The PDK used here is IHP SG13G2 with a modified .lib file: the timing, capacitance and power values were changed, while the .lef, .gds and wire RC files are unchanged. All results below are for the modified .lib, and differ from what the original PDK gives.

`src/rtl/apb_master_bridge.sv`:
```
// ---------------------------------------------------------------------------
// apb_master_bridge
//
// Purpose:
//   APB3 requester between the RISC-V core data bus and the APB peripherals.
//   It takes one core load/store request at a time and decodes its address
//   into a one-hot PSEL. It then runs the SETUP and ACCESS phases, waits for
//   PREADY from the selected slave, and returns the read data with a
//   one-cycle READY_O pulse. An address outside the APB window, or one that
//   points at a slave that does not exist, completes one cycle later with
//   ERR_O=1 and causes no bus activity.
//
// Optional feature (macro APB_MASTER_TIMEOUT_EN):
//   When the macro is defined, an ACCESS phase that sees no PREADY for
//   TIMEOUT_CYCLES cycles is aborted with ERR_O=1 and RDATA_O=0. When the
//   macro is not defined, ACCESS waits for PREADY with no limit.
//
// Parameters:
//   NUM_SLAVES      number of APB slaves / PSEL lines (1..16)
//   BASE_ADDR       APB window base; only bits [31:16] are compared
//   TIMEOUT_CYCLES  ACCESS cycles without PREADY before abort (macro only)
//
// Ports:
//   PCLK        in   clock
//   PRESET      in   synchronous active-high reset
//   TRANSFER_I  in   core request strobe, held by the core until READY_O
//   ADDR_I      in   [31:0] request byte address
//   WRITE_I     in   1=write, 0=read
//   WDATA_I     in   [31:0] write data
//   RDATA_O     out  [31:0] read data, valid while READY_O=1
//   READY_O     out  one-cycle completion pulse
//   ERR_O       out  error flag, valid while READY_O=1
//   PADDR       out  [31:0] APB address
//   PWDATA      out  [31:0] APB write data
//   PWRITE      out  APB direction
//   PSEL        out  [NUM_SLAVES-1:0] one-hot slave select
//   PENABLE     out  APB access phase
//   PRDATA_ALL  in   [32*NUM_SLAVES-1:0] slave k read data at [32k+31:32k]
//   PREADY_ALL  in   [NUM_SLAVES-1:0] slave k PREADY at bit k
// ---------------------------------------------------------------------------
module apb_master_bridge #(
  parameter int          NUM_SLAVES     = 4,
  parameter logic [31:0] BASE_ADDR      = 32'h1000_0000,
  parameter int          TIMEOUT_CYCLES = 16
) (
  input  logic                       PCLK,
  input  logic                       PRESET,
  input  logic                       TRANSFER_I,
  input  logic [31:0]                ADDR_I,
  input  logic                       WRITE_I,
  input  logic [31:0]                WDATA_I,
  output logic [31:0]                RDATA_O,
  output logic                       READY_O,
  output logic                       ERR_O,
  output logic [31:0]                PADDR,
  output logic [31:0]                PWDATA,
  output logic                       PWRITE,
  output logic [NUM_SLAVES-1:0]      PSEL,
  output logic                       PENABLE,
  input  logic [32*NUM_SLAVES-1:0]   PRDATA_ALL,
  input  logic [NUM_SLAVES-1:0]      PREADY_ALL
);

  // An illegal parameter set stops elaboration instead of building a bad decoder.
  if (NUM_SLAVES < 1 || NUM_SLAVES > 16 || TIMEOUT_CYCLES < 1) begin : g_param_check
    $error("apb_master_bridge: illegal parameter value");
  end

  typedef enum logic [1:0] {
    ST_IDLE,
    ST_SETUP,
    ST_ACCESS,
    ST_RESP
  } state_t;

  state_t                  state_q, state_d;
  logic [3:0]              idx_q, idx_d;
  logic [NUM_SLAVES-1:0]   psel_q, psel_d;
  logic                    penable_q, penable_d;
  logic [31:0]             paddr_q, paddr_d;
  logic [31:0]             pwdata_q, pwdata_d;
  logic                    pwrite_q, pwrite_d;
  logic [31:0]             rdata_q, rdata_d;
  logic                    ready_q, ready_d;
  logic                    err_q, err_d;

`ifdef APB_MASTER_TIMEOUT_EN
  localparam int CNT_W = $clog2(TIMEOUT_CYCLES + 1);
  // The abort fires in the ACCESS cycle in which the count would reach the limit.
  localparam logic [CNT_W-1:0] CNT_LAST = CNT_W'(TIMEOUT_CYCLES - 1);
  logic [CNT_W-1:0] cnt_q, cnt_d;
`endif

  logic        addr_mapped;
  logic        pready_sel;
  logic [31:0] prdata_sel;

  // Turns a slave index into its one-hot PSEL pattern.
  function automatic logic [NUM_SLAVES-1:0] decode_sel(input logic [3:0] idx);
    logic [NUM_SLAVES-1:0] sel;
    sel = '0;
    for (int k = 0; k < NUM_SLAVES; k++) begin
      if (idx == 4'(k)) sel[k] = 1'b1;
    end
    return sel;
  endfunction

  assign addr_mapped = (ADDR_I[31:16] == BASE_ADDR[31:16]) &&
                       ({28'd0, ADDR_I[15:12]} < 32'(NUM_SLAVES));

  // Only the latched slave's PREADY and PRDATA are seen; other slaves are ignored.
  always_comb begin
    pready_sel = 1'b0;
    prdata_sel = '0;
    for (int k = 0; k < NUM_SLAVES; k++) begin
      if (idx_q == 4'(k)) begin
        pready_sel = PREADY_ALL[k];
        prdata_sel = PRDATA_ALL[32*k +: 32];
      end
    end
  end

  // Next-state logic. The bus outputs are registered, so each branch sets
  // the values they must have in the state it is about to enter.
  always_comb begin
    state_d   = state_q;
    idx_d     = idx_q;
    psel_d    = '0;
    penable_d = 1'b0;
    paddr_d   = paddr_q;
    pwdata_d  = pwdata_q;
    pwrite_d  = pwrite_q;
    rdata_d   = rdata_q;
    ready_d   = 1'b0;
    err_d     = err_q;
`ifdef APB_MASTER_TIMEOUT_EN
    cnt_d     = cnt_q;
`endif

    case (state_q)
      ST_IDLE: begin
        if (TRANSFER_I) begin
          if (addr_mapped) begin
            state_d  = ST_SETUP;
            idx_d    = ADDR_I[15:12];
            paddr_d  = ADDR_I;
            pwrite_d = WRITE_I;
            pwdata_d = WDATA_I;
            psel_d   = decode_sel(ADDR_I[15:12]);
          end else begin
            // An unmapped request completes at once and the APB bus stays quiet.
            state_d = ST_RESP;
            ready_d = 1'b1;
            err_d   = 1'b1;
            rdata_d = '0;
          end
        end
      end

      ST_SETUP: begin
        state_d   = ST_ACCESS;
        psel_d    = decode_sel(idx_q);
        penable_d = 1'b1;
`ifdef APB_MASTER_TIMEOUT_EN
        cnt_d     = '0;
`endif
      end

      ST_ACCESS: begin
        if (pready_sel) begin
          // PREADY wins even in the cycle the timeout limit is reached.
          state_d = ST_RESP;
          ready_d = 1'b1;
          err_d   = 1'b0;
          rdata_d = pwrite_q ? 32'd0 : prdata_sel;
        end else begin
`ifdef APB_MASTER_TIMEOUT_EN
          if (cnt_q == CNT_LAST) begin
            state_d = ST_RESP;
            ready_d = 1'b1;
            err_d   = 1'b1;
            rdata_d = '0;
          end else begin
            cnt_d     = cnt_q + 1'b1;
            psel_d    = decode_sel(idx_q);
            penable_d = 1'b1;
          end
`else
          psel_d    = decode_sel(idx_q);
          penable_d = 1'b1;
`endif
        end
      end

      ST_RESP: begin
        state_d = ST_IDLE;
      end

      default: begin
        state_d = ST_IDLE;
      end
    endcase
  end

  // State and output registers, with a synchronous reset to the idle bus.
  always_ff @(posedge PCLK) begin
    if (PRESET) begin
      state_q   <= ST_IDLE;
      idx_q     <= '0;
      psel_q    <= '0;
      penable_q <= 1'b0;
      paddr_q   <= '0;
      pwdata_q  <= '0;
      pwrite_q  <= 1'b0;
      rdata_q   <= '0;
      ready_q   <= 1'b0;
      err_q     <= 1'b0;
`ifdef APB_MASTER_TIMEOUT_EN
      cnt_q     <= '0;
`endif
    end else begin
      state_q   <= state_d;
      idx_q     <= idx_d;
      psel_q    <= psel_d;
      penable_q <= penable_d;
      paddr_q   <= paddr_d;
      pwdata_q  <= pwdata_d;
      pwrite_q  <= pwrite_d;
      rdata_q   <= rdata_d;
      ready_q   <= ready_d;
      err_q     <= err_d;
`ifdef APB_MASTER_TIMEOUT_EN
      cnt_q     <= cnt_d;
`endif
    end
  end

  assign RDATA_O = rdata_q;
  assign READY_O = ready_q;
  assign ERR_O   = err_q;
  assign PADDR   = paddr_q;
  assign PWDATA  = pwdata_q;
  assign PWRITE  = pwrite_q;
  assign PSEL    = psel_q;
  assign PENABLE = penable_q;

endmodule

```
`config.mk`:
```
export PLATFORM = ihp-sg13g2
export DESIGN_NAME = apb_master_bridge
export DESIGN_NICKNAME = d
export VERILOG_FILES = /design/src/rtl/apb_master_bridge.sv
export SDC_FILE = /design/constraint.sdc
export NUM_CORES = 1
export LEC_CHECK = 0
export BUFFER_PORTS_ARGS = -buffer_cell sg13g2_buf_2
export CAP_MARGIN = 20
export CORE_UTILIZATION = 48
export CTS_CLUSTER_DIAMETER = 100
export DETAILED_ROUTE_END_ITERATION = 7
export LIB_FILES = /design/modified/sg13g2_stdcell_typ_1p20V_25C.lib
export PLACE_DENSITY = 0.83
export SYNTH_ARGS = -nofsm -noshare
export SYNTH_HDL_FRONTEND = slang
export SYNTH_SLANG_ARGS = --single-unit
```
`constraint.sdc`:
```
create_clock -name PCLK -period 1.2 [get_ports PCLK]
set_input_delay 0.18 -clock PCLK [delete_from_list [all_inputs] [get_ports PCLK]]
set_output_delay 0.18 -clock PCLK [all_outputs]
set_load 0.005 [all_outputs]
```
`ihp-sg13g2_excerpts/config.mk`:
```
# From ihp-sg13g2/config.mk (excerpt)
# The design's config.mk overrides what is set with ?=.
export DONT_USE_CELLS += \
sg13g2_lgcp_1 \
sg13g2_sighold \
sg13g2_slgcp_1 \
sg13g2_dfrbp_2
export CORE_MARGIN ?= 17.5
export PLACE_DENSITY ?= 0.65
export MIN_ROUTING_LAYER    ?= Metal2
export MAX_ROUTING_LAYER    ?= Metal5
```
`ihp-sg13g2_excerpts/tech.lef`:
```
# From ihp-sg13g2/lef/sg13g2_tech.lef (excerpt)
LAYER Metal1
  TYPE ROUTING ;
  DIRECTION HORIZONTAL ;
  PITCH 0.42 ;
  WIDTH 0.16 ;
END Metal1
LAYER Metal2
  TYPE ROUTING ;
  DIRECTION VERTICAL ;
  PITCH 0.48 ;
  WIDTH 0.20 ;
END Metal2
LAYER Metal3
  TYPE ROUTING ;
  DIRECTION HORIZONTAL ;
  PITCH 0.42 ;
  WIDTH 0.20 ;
END Metal3
LAYER Metal4
  TYPE ROUTING ;
  DIRECTION VERTICAL ;
  PITCH 0.48 ;
  WIDTH 0.20 ;
END Metal4
LAYER Metal5
  TYPE ROUTING ;
  DIRECTION HORIZONTAL ;
  PITCH 0.42 ;
  WIDTH 0.20 ;
END Metal5
# From ihp-sg13g2/lef/sg13g2_stdcell.lef (excerpt)
SITE CoreSite
  CLASS CORE ;
  SIZE 0.48 BY 3.78 ;
END CoreSite
```
`ihp-sg13g2_excerpts/setRC.tcl`:
```
# From ihp-sg13g2/setRC.tcl (excerpt)
# Resistance in kohm and capacitance in pF, per um of wire. Final timing uses extracted values instead.
set_layer_rc -layer Metal2 -resistance 2.53519E-03 -capacitance 1.69121E-04
set_layer_rc -layer Metal3 -resistance 1.54329E-03 -capacitance 1.82832E-04
set_layer_rc -layer Metal4 -resistance 6.31424E-04 -capacitance 1.66454E-04
set_layer_rc -layer Metal5 -resistance 6.84051E-04 -capacitance 8.57431E-05
set_wire_rc -signal -resistance 2.07259E-03 -capacitance 1.73072E-04
set_wire_rc -clock -resistance 2.48603E-03 -capacitance 1.44812E-04
```
`ihp-sg13g2_excerpts/modified/cells.lib`:
```
/* Modified .lib (not the original IHP SG13G2 values) */
/* An excerpt, not the whole library; the values are the modified ones that the flow read. It holds,
   for a selection of cell families, the type with the most total area after synthesis. Some cells
   of the worst setup path after layout are included. Some of that path's arcs have their delay
   table, with only the index points near the path's slews and loads. Where several tables fit an
   arc's edges, the slowest sets its delay; tables that set no delay on this path are left out. The
   other tables are samples, cut to their first index points. Other cells, attributes and tables are
   omitted. */
/* /design/modified/sg13g2_stdcell_typ_1p20V_25C.lib (modified) */
library (sg13g2_stdcell_typ_1p20V_25C) {
  delay_model : table_lookup;
  capacitive_load_unit (1,pf);
  leakage_power_unit : "1pW";
  time_unit : "1ns";
  voltage_unit : "1V";
  nom_voltage : 1.2;
  power_lut_template (POWER_7x7ds1) {
    variable_1 : input_transition_time;
    variable_2 : total_output_net_capacitance;
  }
  lu_table_template (TIMING_DELAY_7x7ds1) {
    variable_1 : input_net_transition;
    variable_2 : total_output_net_capacitance;
  }
  power_lut_template (passive_POWER_7x1ds1) {
    variable_1 : input_transition_time;
  }
  cell (sg13g2_a21oi_1) {
    area : 9.072;
    cell_leakage_power : 107.608;
    pin (Y) {
      direction : "output";
      function : "!((A1*A2)+B1)";
      timing () {
        related_pin : "A1";
        timing_sense : negative_unate;
        timing_type : combinational;
        cell_rise (TIMING_DELAY_7x7ds1) {
          index_1 ("0.0186, 0.0966, 0.174");
          index_2 ("0.001, 0.0234, 0.039");
          values ( \
            "0.0403428, 0.153685, 0.231113", \
            "0.0624771, 0.181599, 0.259392", \
            "0.0745935, 0.205069, 0.283852" \
          );
        }
      }
    }
    pin (A1) {
      direction : "input";
      capacitance : 0.00373726;
    }
    pin (A2) {
      direction : "input";
      capacitance : 0.00378137;
    }
    pin (B1) {
      direction : "input";
      capacitance : 0.00356908;
    }
  }
  cell (sg13g2_and2_1) {
    area : 9.072;
    cell_leakage_power : 140.362;
    pin (X) {
      direction : "output";
      function : "(A*B)";
    }
    pin (A) {
      direction : "input";
      capacitance : 0.00274596;
    }
    pin (B) {
      direction : "input";
      capacitance : 0.00273901;
    }
  }
  cell (sg13g2_and2_2) {
    area : 10.8864;
    pin (X) {
      direction : "output";
      function : "(A*B)";
      timing () {
        related_pin : "B";
        timing_sense : positive_unate;
        timing_type : combinational;
        cell_fall (TIMING_DELAY_7x7ds1) {
          index_1 ("0.0186, 0.0966");
          index_2 ("0.001, 0.0468");
          values ( \
            "0.0767319, 0.143346", \
            "0.11757, 0.185079" \
          );
        }
      }
    }
    pin (A) {
      direction : "input";
      capacitance : 0.00274173;
    }
    pin (B) {
      direction : "input";
      capacitance : 0.00275748;
    }
  }
  cell (sg13g2_buf_1) {
    area : 7.2576;
    cell_leakage_power : 93.7694;
    pin (X) {
      direction : "output";
      function : "A";
      timing () {
        related_pin : "A";
        timing_sense : positive_unate;
        timing_type : combinational;
        cell_fall (TIMING_DELAY_7x7ds1) {
          index_1 ("0.0186, 0.0966, 0.174");
          index_2 ("0.039, 0.0648");
          values ( \
            "0.0885199, 0.124104", \
            "0.109793, 0.145405", \
            "0.123084, 0.158791" \
          );
        }
      }
    }
    pin (A) {
      direction : "input";
      capacitance : 0.00244446;
    }
  }
  cell (sg13g2_dfrbpq_1) {
    area : 48.9888;
    cell_leakage_power : 352.256;
    pin (Q) {
      direction : "output";
      function : "IQ";
      timing () {
        related_pin : "CLK";
        timing_sense : non_unate;
        timing_type : rising_edge;
        cell_rise (TIMING_DELAY_7x7ds1) {
          index_1 ("0.0186, 0.0966, 0.174");
          index_2 ("0.001, 0.0234, 0.039");
          values ( \
            "0.114108, 0.161736, 0.193357", \
            "0.141535, 0.189582, 0.221288", \
            "0.160273, 0.208232, 0.23993" \
          );
        }
      }
    }
    pin (CLK) {
      direction : "input";
      capacitance : 0.00296356;
      internal_power () {
        rise_power (passive_POWER_7x1ds1) {
          index_1 ("0.0186, 0.0966");
          values ( \
            "0.013919, 0.0134322" \
          );
        }
      }
    }
    pin (D) {
      direction : "input";
      capacitance : 0.00151899;
    }
    pin (RESET_B) {
      direction : "input";
      capacitance : 0.00544273;
    }
    ff (IQ,IQN) {
      clear : "RESET_B'";
      clocked_on : "CLK";
      next_state : "D";
    }
  }
  cell (sg13g2_inv_1) {
    area : 5.4432;
    cell_leakage_power : 56.0728;
    pin (Y) {
      direction : "output";
      function : "!(A)";
      timing () {
        related_pin : "A";
        timing_sense : negative_unate;
        timing_type : combinational;
        cell_rise (TIMING_DELAY_7x7ds1) {
          index_1 ("0.0186, 0.0966");
          index_2 ("0.001, 0.0234, 0.039");
          values ( \
            "0.0178913, 0.0738603, 0.111479", \
            "0.0346551, 0.11082, 0.149938" \
          );
        }
      }
    }
    pin (A) {
      direction : "input";
      capacitance : 0.0025807;
    }
  }
  cell (sg13g2_mux2_1) {
    area : 18.144;
    cell_leakage_power : 204.461;
    pin (X) {
      direction : "output";
      function : "(!S*A0)+(S*A1)";
      timing () {
        related_pin : "S";
        timing_sense : negative_unate;
        timing_type : combinational;
        when : "(A0 * !A1)";
        cell_fall (TIMING_DELAY_7x7ds1) {
          index_1 ("0.0186, 0.0966, 0.174");
          index_2 ("0.001, 0.0234");
          values ( \
            "0.131677, 0.19445", \
            "0.163392, 0.226097", \
            "0.183603, 0.246195" \
          );
        }
      }
      internal_power () {
        related_pin : "S";
        rise_power (POWER_7x7ds1) {
          index_1 ("0.0186, 0.0966, 0.174");
          index_2 ("0.001, 0.0234, 0.039");
          values ( \
            "0.00934907, 0.00974109, 0.00976942", \
            "0.00925499, 0.00962713, 0.00968728", \
            "0.00922286, 0.00952207, 0.00958552" \
          );
        }
      }
    }
    pin (A0) {
      direction : "input";
      capacitance : 0.00319763;
    }
    pin (A1) {
      direction : "input";
      capacitance : 0.0033173;
    }
    pin (S) {
      direction : "input";
      capacitance : 0.00580786;
    }
  }
  cell (sg13g2_nand2_1) {
    area : 7.2576;
    cell_leakage_power : 86.1203;
    pin (Y) {
      direction : "output";
      function : "!(A*B)";
      internal_power () {
        related_pin : "B";
        rise_power (POWER_7x7ds1) {
          index_1 ("0.0186, 0.0966, 0.174");
          index_2 ("0.001, 0.0234");
          values ( \
            "0.00291559, 0.00313611", \
            "0.00268757, 0.00293264", \
            "0.00286146, 0.00284047" \
          );
        }
      }
    }
    pin (A) {
      direction : "input";
      capacitance : 0.00314566;
    }
    pin (B) {
      direction : "input";
      capacitance : 0.00324615;
    }
  }
  cell (sg13g2_nand3b_1) {
    area : 12.7008;
    pin (Y) {
      direction : "output";
      function : "!(!A_N*B*C)";
      timing () {
        related_pin : "C";
        timing_sense : negative_unate;
        timing_type : combinational;
        cell_fall (TIMING_DELAY_7x7ds1) {
          index_1 ("0.0186, 0.0966, 0.174, 0.3294");
          index_2 ("0.001, 0.0234");
          values ( \
            "0.0457784, 0.149196", \
            "0.0647685, 0.172483", \
            "0.0774668, 0.192301", \
            "0.0951915, 0.226385" \
          );
        }
      }
    }
    pin (A_N) {
      direction : "input";
      capacitance : 0.00242259;
    }
    pin (B) {
      direction : "input";
      capacitance : 0.00324067;
    }
    pin (C) {
      direction : "input";
      capacitance : 0.00325893;
    }
  }
  cell (sg13g2_nor2_1) {
    area : 7.2576;
    cell_leakage_power : 48.9249;
    pin (Y) {
      direction : "output";
      function : "!(A+B)";
      timing () {
        related_pin : "A";
        timing_sense : negative_unate;
        timing_type : combinational;
        cell_rise (TIMING_DELAY_7x7ds1) {
          index_1 ("0.0186, 0.0966, 0.174");
          index_2 ("0.001, 0.0234");
          values ( \
            "0.0419479, 0.172917", \
            "0.0656106, 0.20404", \
            "0.078468, 0.231196" \
          );
        }
      }
    }
    pin (A) {
      direction : "input";
      capacitance : 0.00389207;
    }
    pin (B) {
      direction : "input";
      capacitance : 0.0037364;
    }
  }
  cell (sg13g2_o21ai_1) {
    area : 9.072;
    cell_leakage_power : 125.374;
    pin (Y) {
      direction : "output";
      function : "!((A1+A2)*B1)";
      timing () {
        related_pin : "A2";
        timing_sense : negative_unate;
        timing_type : combinational;
        cell_rise (TIMING_DELAY_7x7ds1) {
          index_1 ("0.0186, 0.0966");
          index_2 ("0.001, 0.0234");
          values ( \
            "0.0514657, 0.1904", \
            "0.0773497, 0.221753" \
          );
        }
      }
    }
    pin (A1) {
      direction : "input";
      capacitance : 0.0034727;
    }
    pin (A2) {
      direction : "input";
      capacitance : 0.00344082;
    }
    pin (B1) {
      direction : "input";
      capacitance : 0.00330592;
    }
  }
  cell (sg13g2_or2_1) {
    area : 9.072;
    cell_leakage_power : 60.8944;
    pin (X) {
      direction : "output";
      function : "(A+B)";
      timing () {
        related_pin : "A";
        timing_sense : positive_unate;
        timing_type : combinational;
        cell_rise (TIMING_DELAY_7x7ds1) {
          index_1 ("0.0186, 0.0966");
          index_2 ("0.001, 0.0234, 0.039");
          values ( \
            "0.0518574, 0.112554, 0.152512", \
            "0.086048, 0.147226, 0.187233" \
          );
        }
      }
    }
    pin (A) {
      direction : "input";
      capacitance : 0.00234531;
    }
    pin (B) {
      direction : "input";
      capacitance : 0.00218226;
    }
  }
  cell (sg13g2_tiehi) {
    area : 7.2576;
    cell_leakage_power : 42.9689;
    pin (L_HI) {
      direction : "output";
      function : "1";
    }
  }
}
```
(results with the modified .lib)
* Use of the excerpt's cells after synthesis
** Cells by type
- dfrbpq_1 :: count 106, total area 5192.8 um^2
- mux2_1 :: count 66, total area 1197.5 um^2
- nand2_1 :: count 99, total area 718.5 um^2
- a21oi_1 :: count 52, total area 471.7 um^2
- o21ai_1 :: count 40, total area 362.9 um^2
- or2_1 :: count 33, total area 299.4 um^2
- inv_1 :: count 37, total area 201.4 um^2
- and2_1 :: count 19, total area 172.4 um^2
- buf_1 :: count 21, total area 152.4 um^2
- nor2_1 :: count 9, total area 65.3 um^2
- nand3b_1 :: count 1, total area 12.7 um^2
- and2_2 :: count 1, total area 10.9 um^2
- tiehi :: count 1, total area 7.3 um^2
- types not in the excerpt (16) :: count 76, total area 991.3 um^2
- all cells :: count 561, total area 9856.4 um^2

* Slew, load and delay along the final worst setup path
Extracted parasitics: loads include the wires, and delays are computed at the effective capacitance, not at the whole load.
** Launch
- Path type :: register -> register
- Clock arrival at the launching flip-flop :: 0.1749 ns
** Arc by arc
- dfrbpq_1 :: arc CLK -> Q, transitions rise -> rise, input wire delay 0.0000 ns, input transition 0.0159 ns, fanout 4, load capacitance 0.0304 pF, arc delay 0.1745 ns, arrival at the output 0.3495 ns
- mux2_1 :: arc S -> X, transitions rise -> fall, input wire delay 0.0010 ns, input transition 0.0943 ns, fanout 1, load capacitance 0.0117 pF, arc delay 0.1923 ns, arrival at the output 0.5428 ns
- and2_2 :: arc B -> X, transitions fall -> fall, input wire delay 0.0002 ns, input transition 0.0557 ns, fanout 4, load capacitance 0.0182 pF, arc delay 0.1212 ns, arrival at the output 0.6641 ns
- o21ai_1 :: arc A2 -> Y, transitions fall -> rise, input wire delay 0.0002 ns, input transition 0.0439 ns, fanout 3, load capacitance 0.0136 pF, arc delay 0.1387 ns, arrival at the output 0.8031 ns
- nand3b_1 :: arc C -> Y, transitions rise -> fall, input wire delay 0.0001 ns, input transition 0.1444 ns, fanout 1, load capacitance 0.0046 pF, arc delay 0.0907 ns, arrival at the output 0.8939 ns
- buf_4 :: arc A -> X, transitions fall -> fall, input wire delay 0.0000 ns, input transition 0.0551 ns, fanout 8, load capacitance 0.0484 pF, arc delay 0.0693 ns, arrival at the output 0.9633 ns
- buf_1 :: arc A -> X, transitions fall -> fall, input wire delay 0.0008 ns, input transition 0.0319 ns, fanout 8, load capacitance 0.0392 pF, arc delay 0.0920 ns, arrival at the output 1.0561 ns
- o21ai_1 :: arc A2 -> Y, transitions fall -> rise, input wire delay 0.0006 ns, input transition 0.0783 ns, fanout 1, load capacitance 0.0056 pF, arc delay 0.1005 ns, arrival at the output 1.1572 ns
** At the end point
- Arrival time :: 1.1573 ns
- Data required time :: 1.2747 ns
- Path slack :: 0.1175 ns

(results with the modified .lib)
==> run summary <==
Worst path max stage delay - 0.19 ns
most frequent cell after synthesis - dfrbpq_1
post-synth top area share - 0.5268
XOR/XNOR share of the synthesized area - 0
Ports - 304
largest net degree at the start of global routing - 17
hpwl dp - 21.28 mm
H-tree depth - 4
largest family of logic cells by synthesized area - simple AND/OR/NAND/NOR gates
compound-gate portion of the synthesized area - 0.1214
violated checks - fanout limit
Residual DRC - 0
Core ar. - 20010 sq um
crit path kind - reg -> reg
routed len/inst - 24.41 um
Tot GR Track Use - 0.1016
DRT Metal2 WL - 12.66 mm
Hold Buf Count CTS - 0
worst vdd ir - 0.01561 V
Netlist Area Pre-Place - 9858 sq um
effective utilization at floorplan - 0.4927
# rows - 37
final hold vios - 0
GR Overflow Total - 0
CTS tree - done
final WL - 24.77 mm
CTS sink cnt - 106
FMAX - 0.9238 GHz
Lkg Pwr - 350.1 nW
Cells after Synth - 561
first-pass GRT wire length - 36.37 mm
Clock Skews - 0.005282 ns
via count - 4947
Slowest-stage cell, CP - mux2_1
CP cell instances - mux2_1 > and2_2 > o21ai_1 > nand3b_1 > buf_4 > buf_1 > o21ai_1
post-synthesis cell type count - 29
Ys Warns - 1
Synth Flop Type - dfrbpq_1
n_taps - 0
ANT nets after route - 0
routed wl Metal4 - 137 um
type of origin of the critical path - register
Synth area leaders - dfrbpq_1 (53%), mux2_1 (12%), nand2_1 (7.3%)
largest area contributor in the netlist - dfrbpq_1
synth cell count leaders - dfrbpq_1 (106), nand2_1 (99), mux2_1 (66)
Clock Tree Root - buf_8
Max-Cap Viols - 0
min cycle time layout - 1.083 ns
Post-CTS Setup Repair Bufs - 0
WP data required - 1.27 ns
Worst-path clk slew - 0.02 ns
worst-path maximum fanout - 8
final setup vio count - 0
status - finished, violations left
Avg Cell Area, Syn - 17.57 sq um
drt initial violations - 143
min-delay worst type - in -> reg
post-CTS sizing - 0
unrepaired setup endpoints after global routing - no
cell seen most often among critical-path stages - o21ai_1
Final Cycle Share - 0.9021
CP bufs+invs - 2
P per Cell Area - 733.0 nW/um^2
Synth-to-Final Area Change - 43.64%
pins over their fanout limit - 1
Die Span X - 178.3 um
Final Max Tran Viols - 0
clock buffer depth - 2
Overall Power - 10.38 mW
vias per inst - 4.874
number of global-route vias before repair - 5387
Num CTS Buffers - 17
Critical Path End Type - register
layout cell share with drive strength beyond 1 - 0.3340
Worst Path Arrival - 1.16 ns
placed cell areas - 13360 sq um
Metal3 wire len - 11.97 mm
Clk Latency, worst-skew pair - 0.18 ns
die area - 31790 sq um
I/O Buffers - 303
kind of cell adding the most delay to the critical path - compound AO/OA/AOI/OAI gates
final instance count without filler cells - 1015
post-synthesis simple-gate area fraction - 0.1570
fin nets - 1211
post-synthesis mux area share - 0.1215
Final TNS setup - 0 ns
Worst slew margin - 0.9218
DR pass1 iterations - 4
gpl congestion - 0.6129
Worst Max-Slew Pin Slew - 0.1960 ns
placed insts - 992
sequential share of the synthesized area - 0.5268
Synth Register Bits - 106
initial antenna violation count - 0
DIE HEIGHT - 178.3 um
Antenna Diode Count - 0
finished layout cell area - 14160 sq um
==> flip-flops by register name, summed over array words and instances (netlist names) <==
signal   cells
idx_q        3
PWRITE       1
state_q      2
PADDR       29
READY_O      1
PSEL         4
PENABLE      1
RDATA_O     32
ERR_O        1
PWDATA      32
==> cell type report <==
cell class / instances / area (sq um)
Inverter: 37 / 201.4
Clock buffer: 23 / 803.8
Sequential cell: 106 / 5193
Tie cell: 106 / 769.3
Fill cell: 985 / 5846
Timing Repair Buffer: 368 / 3250
Multi-Input combinational cell: 375 / 3943
==> through the flow <==
stage          hold slack, ns  utilization  setup WS [ns]
3_3_place_gp           0.2096       0.6672        0.09380
4_1_cts                0.1156       0.7078         0.1069
2_1_floorplan          0.2077            -         0.2590
5_1_grt                0.1150       0.7078        0.03030
6_report               0.1296       0.7078         0.1175
3_5_place_dp           0.2105       0.6676        0.03963
==> worst paths after layout <==
| check | slack, ns | cells past startpoint | end | from |
|---|---|---|---|---|
| worst max-delay path | 0.12 | 7 | RDATA_O[3] | idx_q[1] |
| worst min-delay path | 0.13 | 3 | PWDATA[19] | WDATA_I[19] |
| worst max register to register | 0.12 | 7 | RDATA_O[3] | idx_q[1] |
| worst min register to register | 0.21 | 1 | PADDR[27] | PADDR[27] |
==> worst reg2reg max path, stage by stage (launching register included) <==
cell and delay, ns:
dfrbpq_1 0.17, mux2_1 0.19, and2_2 0.12, o21ai_1 0.14
nand3b_1 0.09, buf_4 0.07, buf_1 0.09, o21ai_1 0.10
==> power by group <==
| part | switching, mW | internal, mW |
|---|---|---|
| registers | 0.0204 | 6.15 |
| logic | 0.260 | 0.357 |
| clock network | 1.04 | 2.55 |
| total | 1.32 | 9.06 |
==> per-layer routing <==
| layer | GRT usage | vias up | share of wire |
|---|---|---|---|
| Metal4 | 0 | 0 | 0.0055 |
| Metal3 | 0.1754 | 37 | 0.48 |
| Metal1 | - | 2772 | - |
| Metal5 | 0 | - | 0 |
| Metal2 | 0.2363 | 2138 | 0.51 |
==> cell usage in the layout, fill, tap and decap left out, drive strengths merged <==
cell type / netlist / layout
a21oi: 53 / 53
nand3b: 1 / 1
nor4: 3 / 3
tiehi: 1 / 106
nor3: 4 / 4
nor2: 10 / 10
nand2: 99 / 99
mux2: 66 / 66
and3: 4 / 4
inv: 37 / 37
o21ai: 40 / 40
nand4: 4 / 4
dfrbpq: 106 / 106
buf: 40 / 391
or2: 33 / 33
and2: 20 / 20
a22oi: 32 / 32
nand3: 3 / 3
nor2b: 3 / 3
==> kinds of logic after synthesis <==
logic type             after synthesis
AO/OA/AOI/OAI                      125
buffers and inverters               79
flip-flops                         106
multiplexers                        66
other                                1
AND/OR/NAND/NOR                    184
Power figures use the tool's default switching activity.
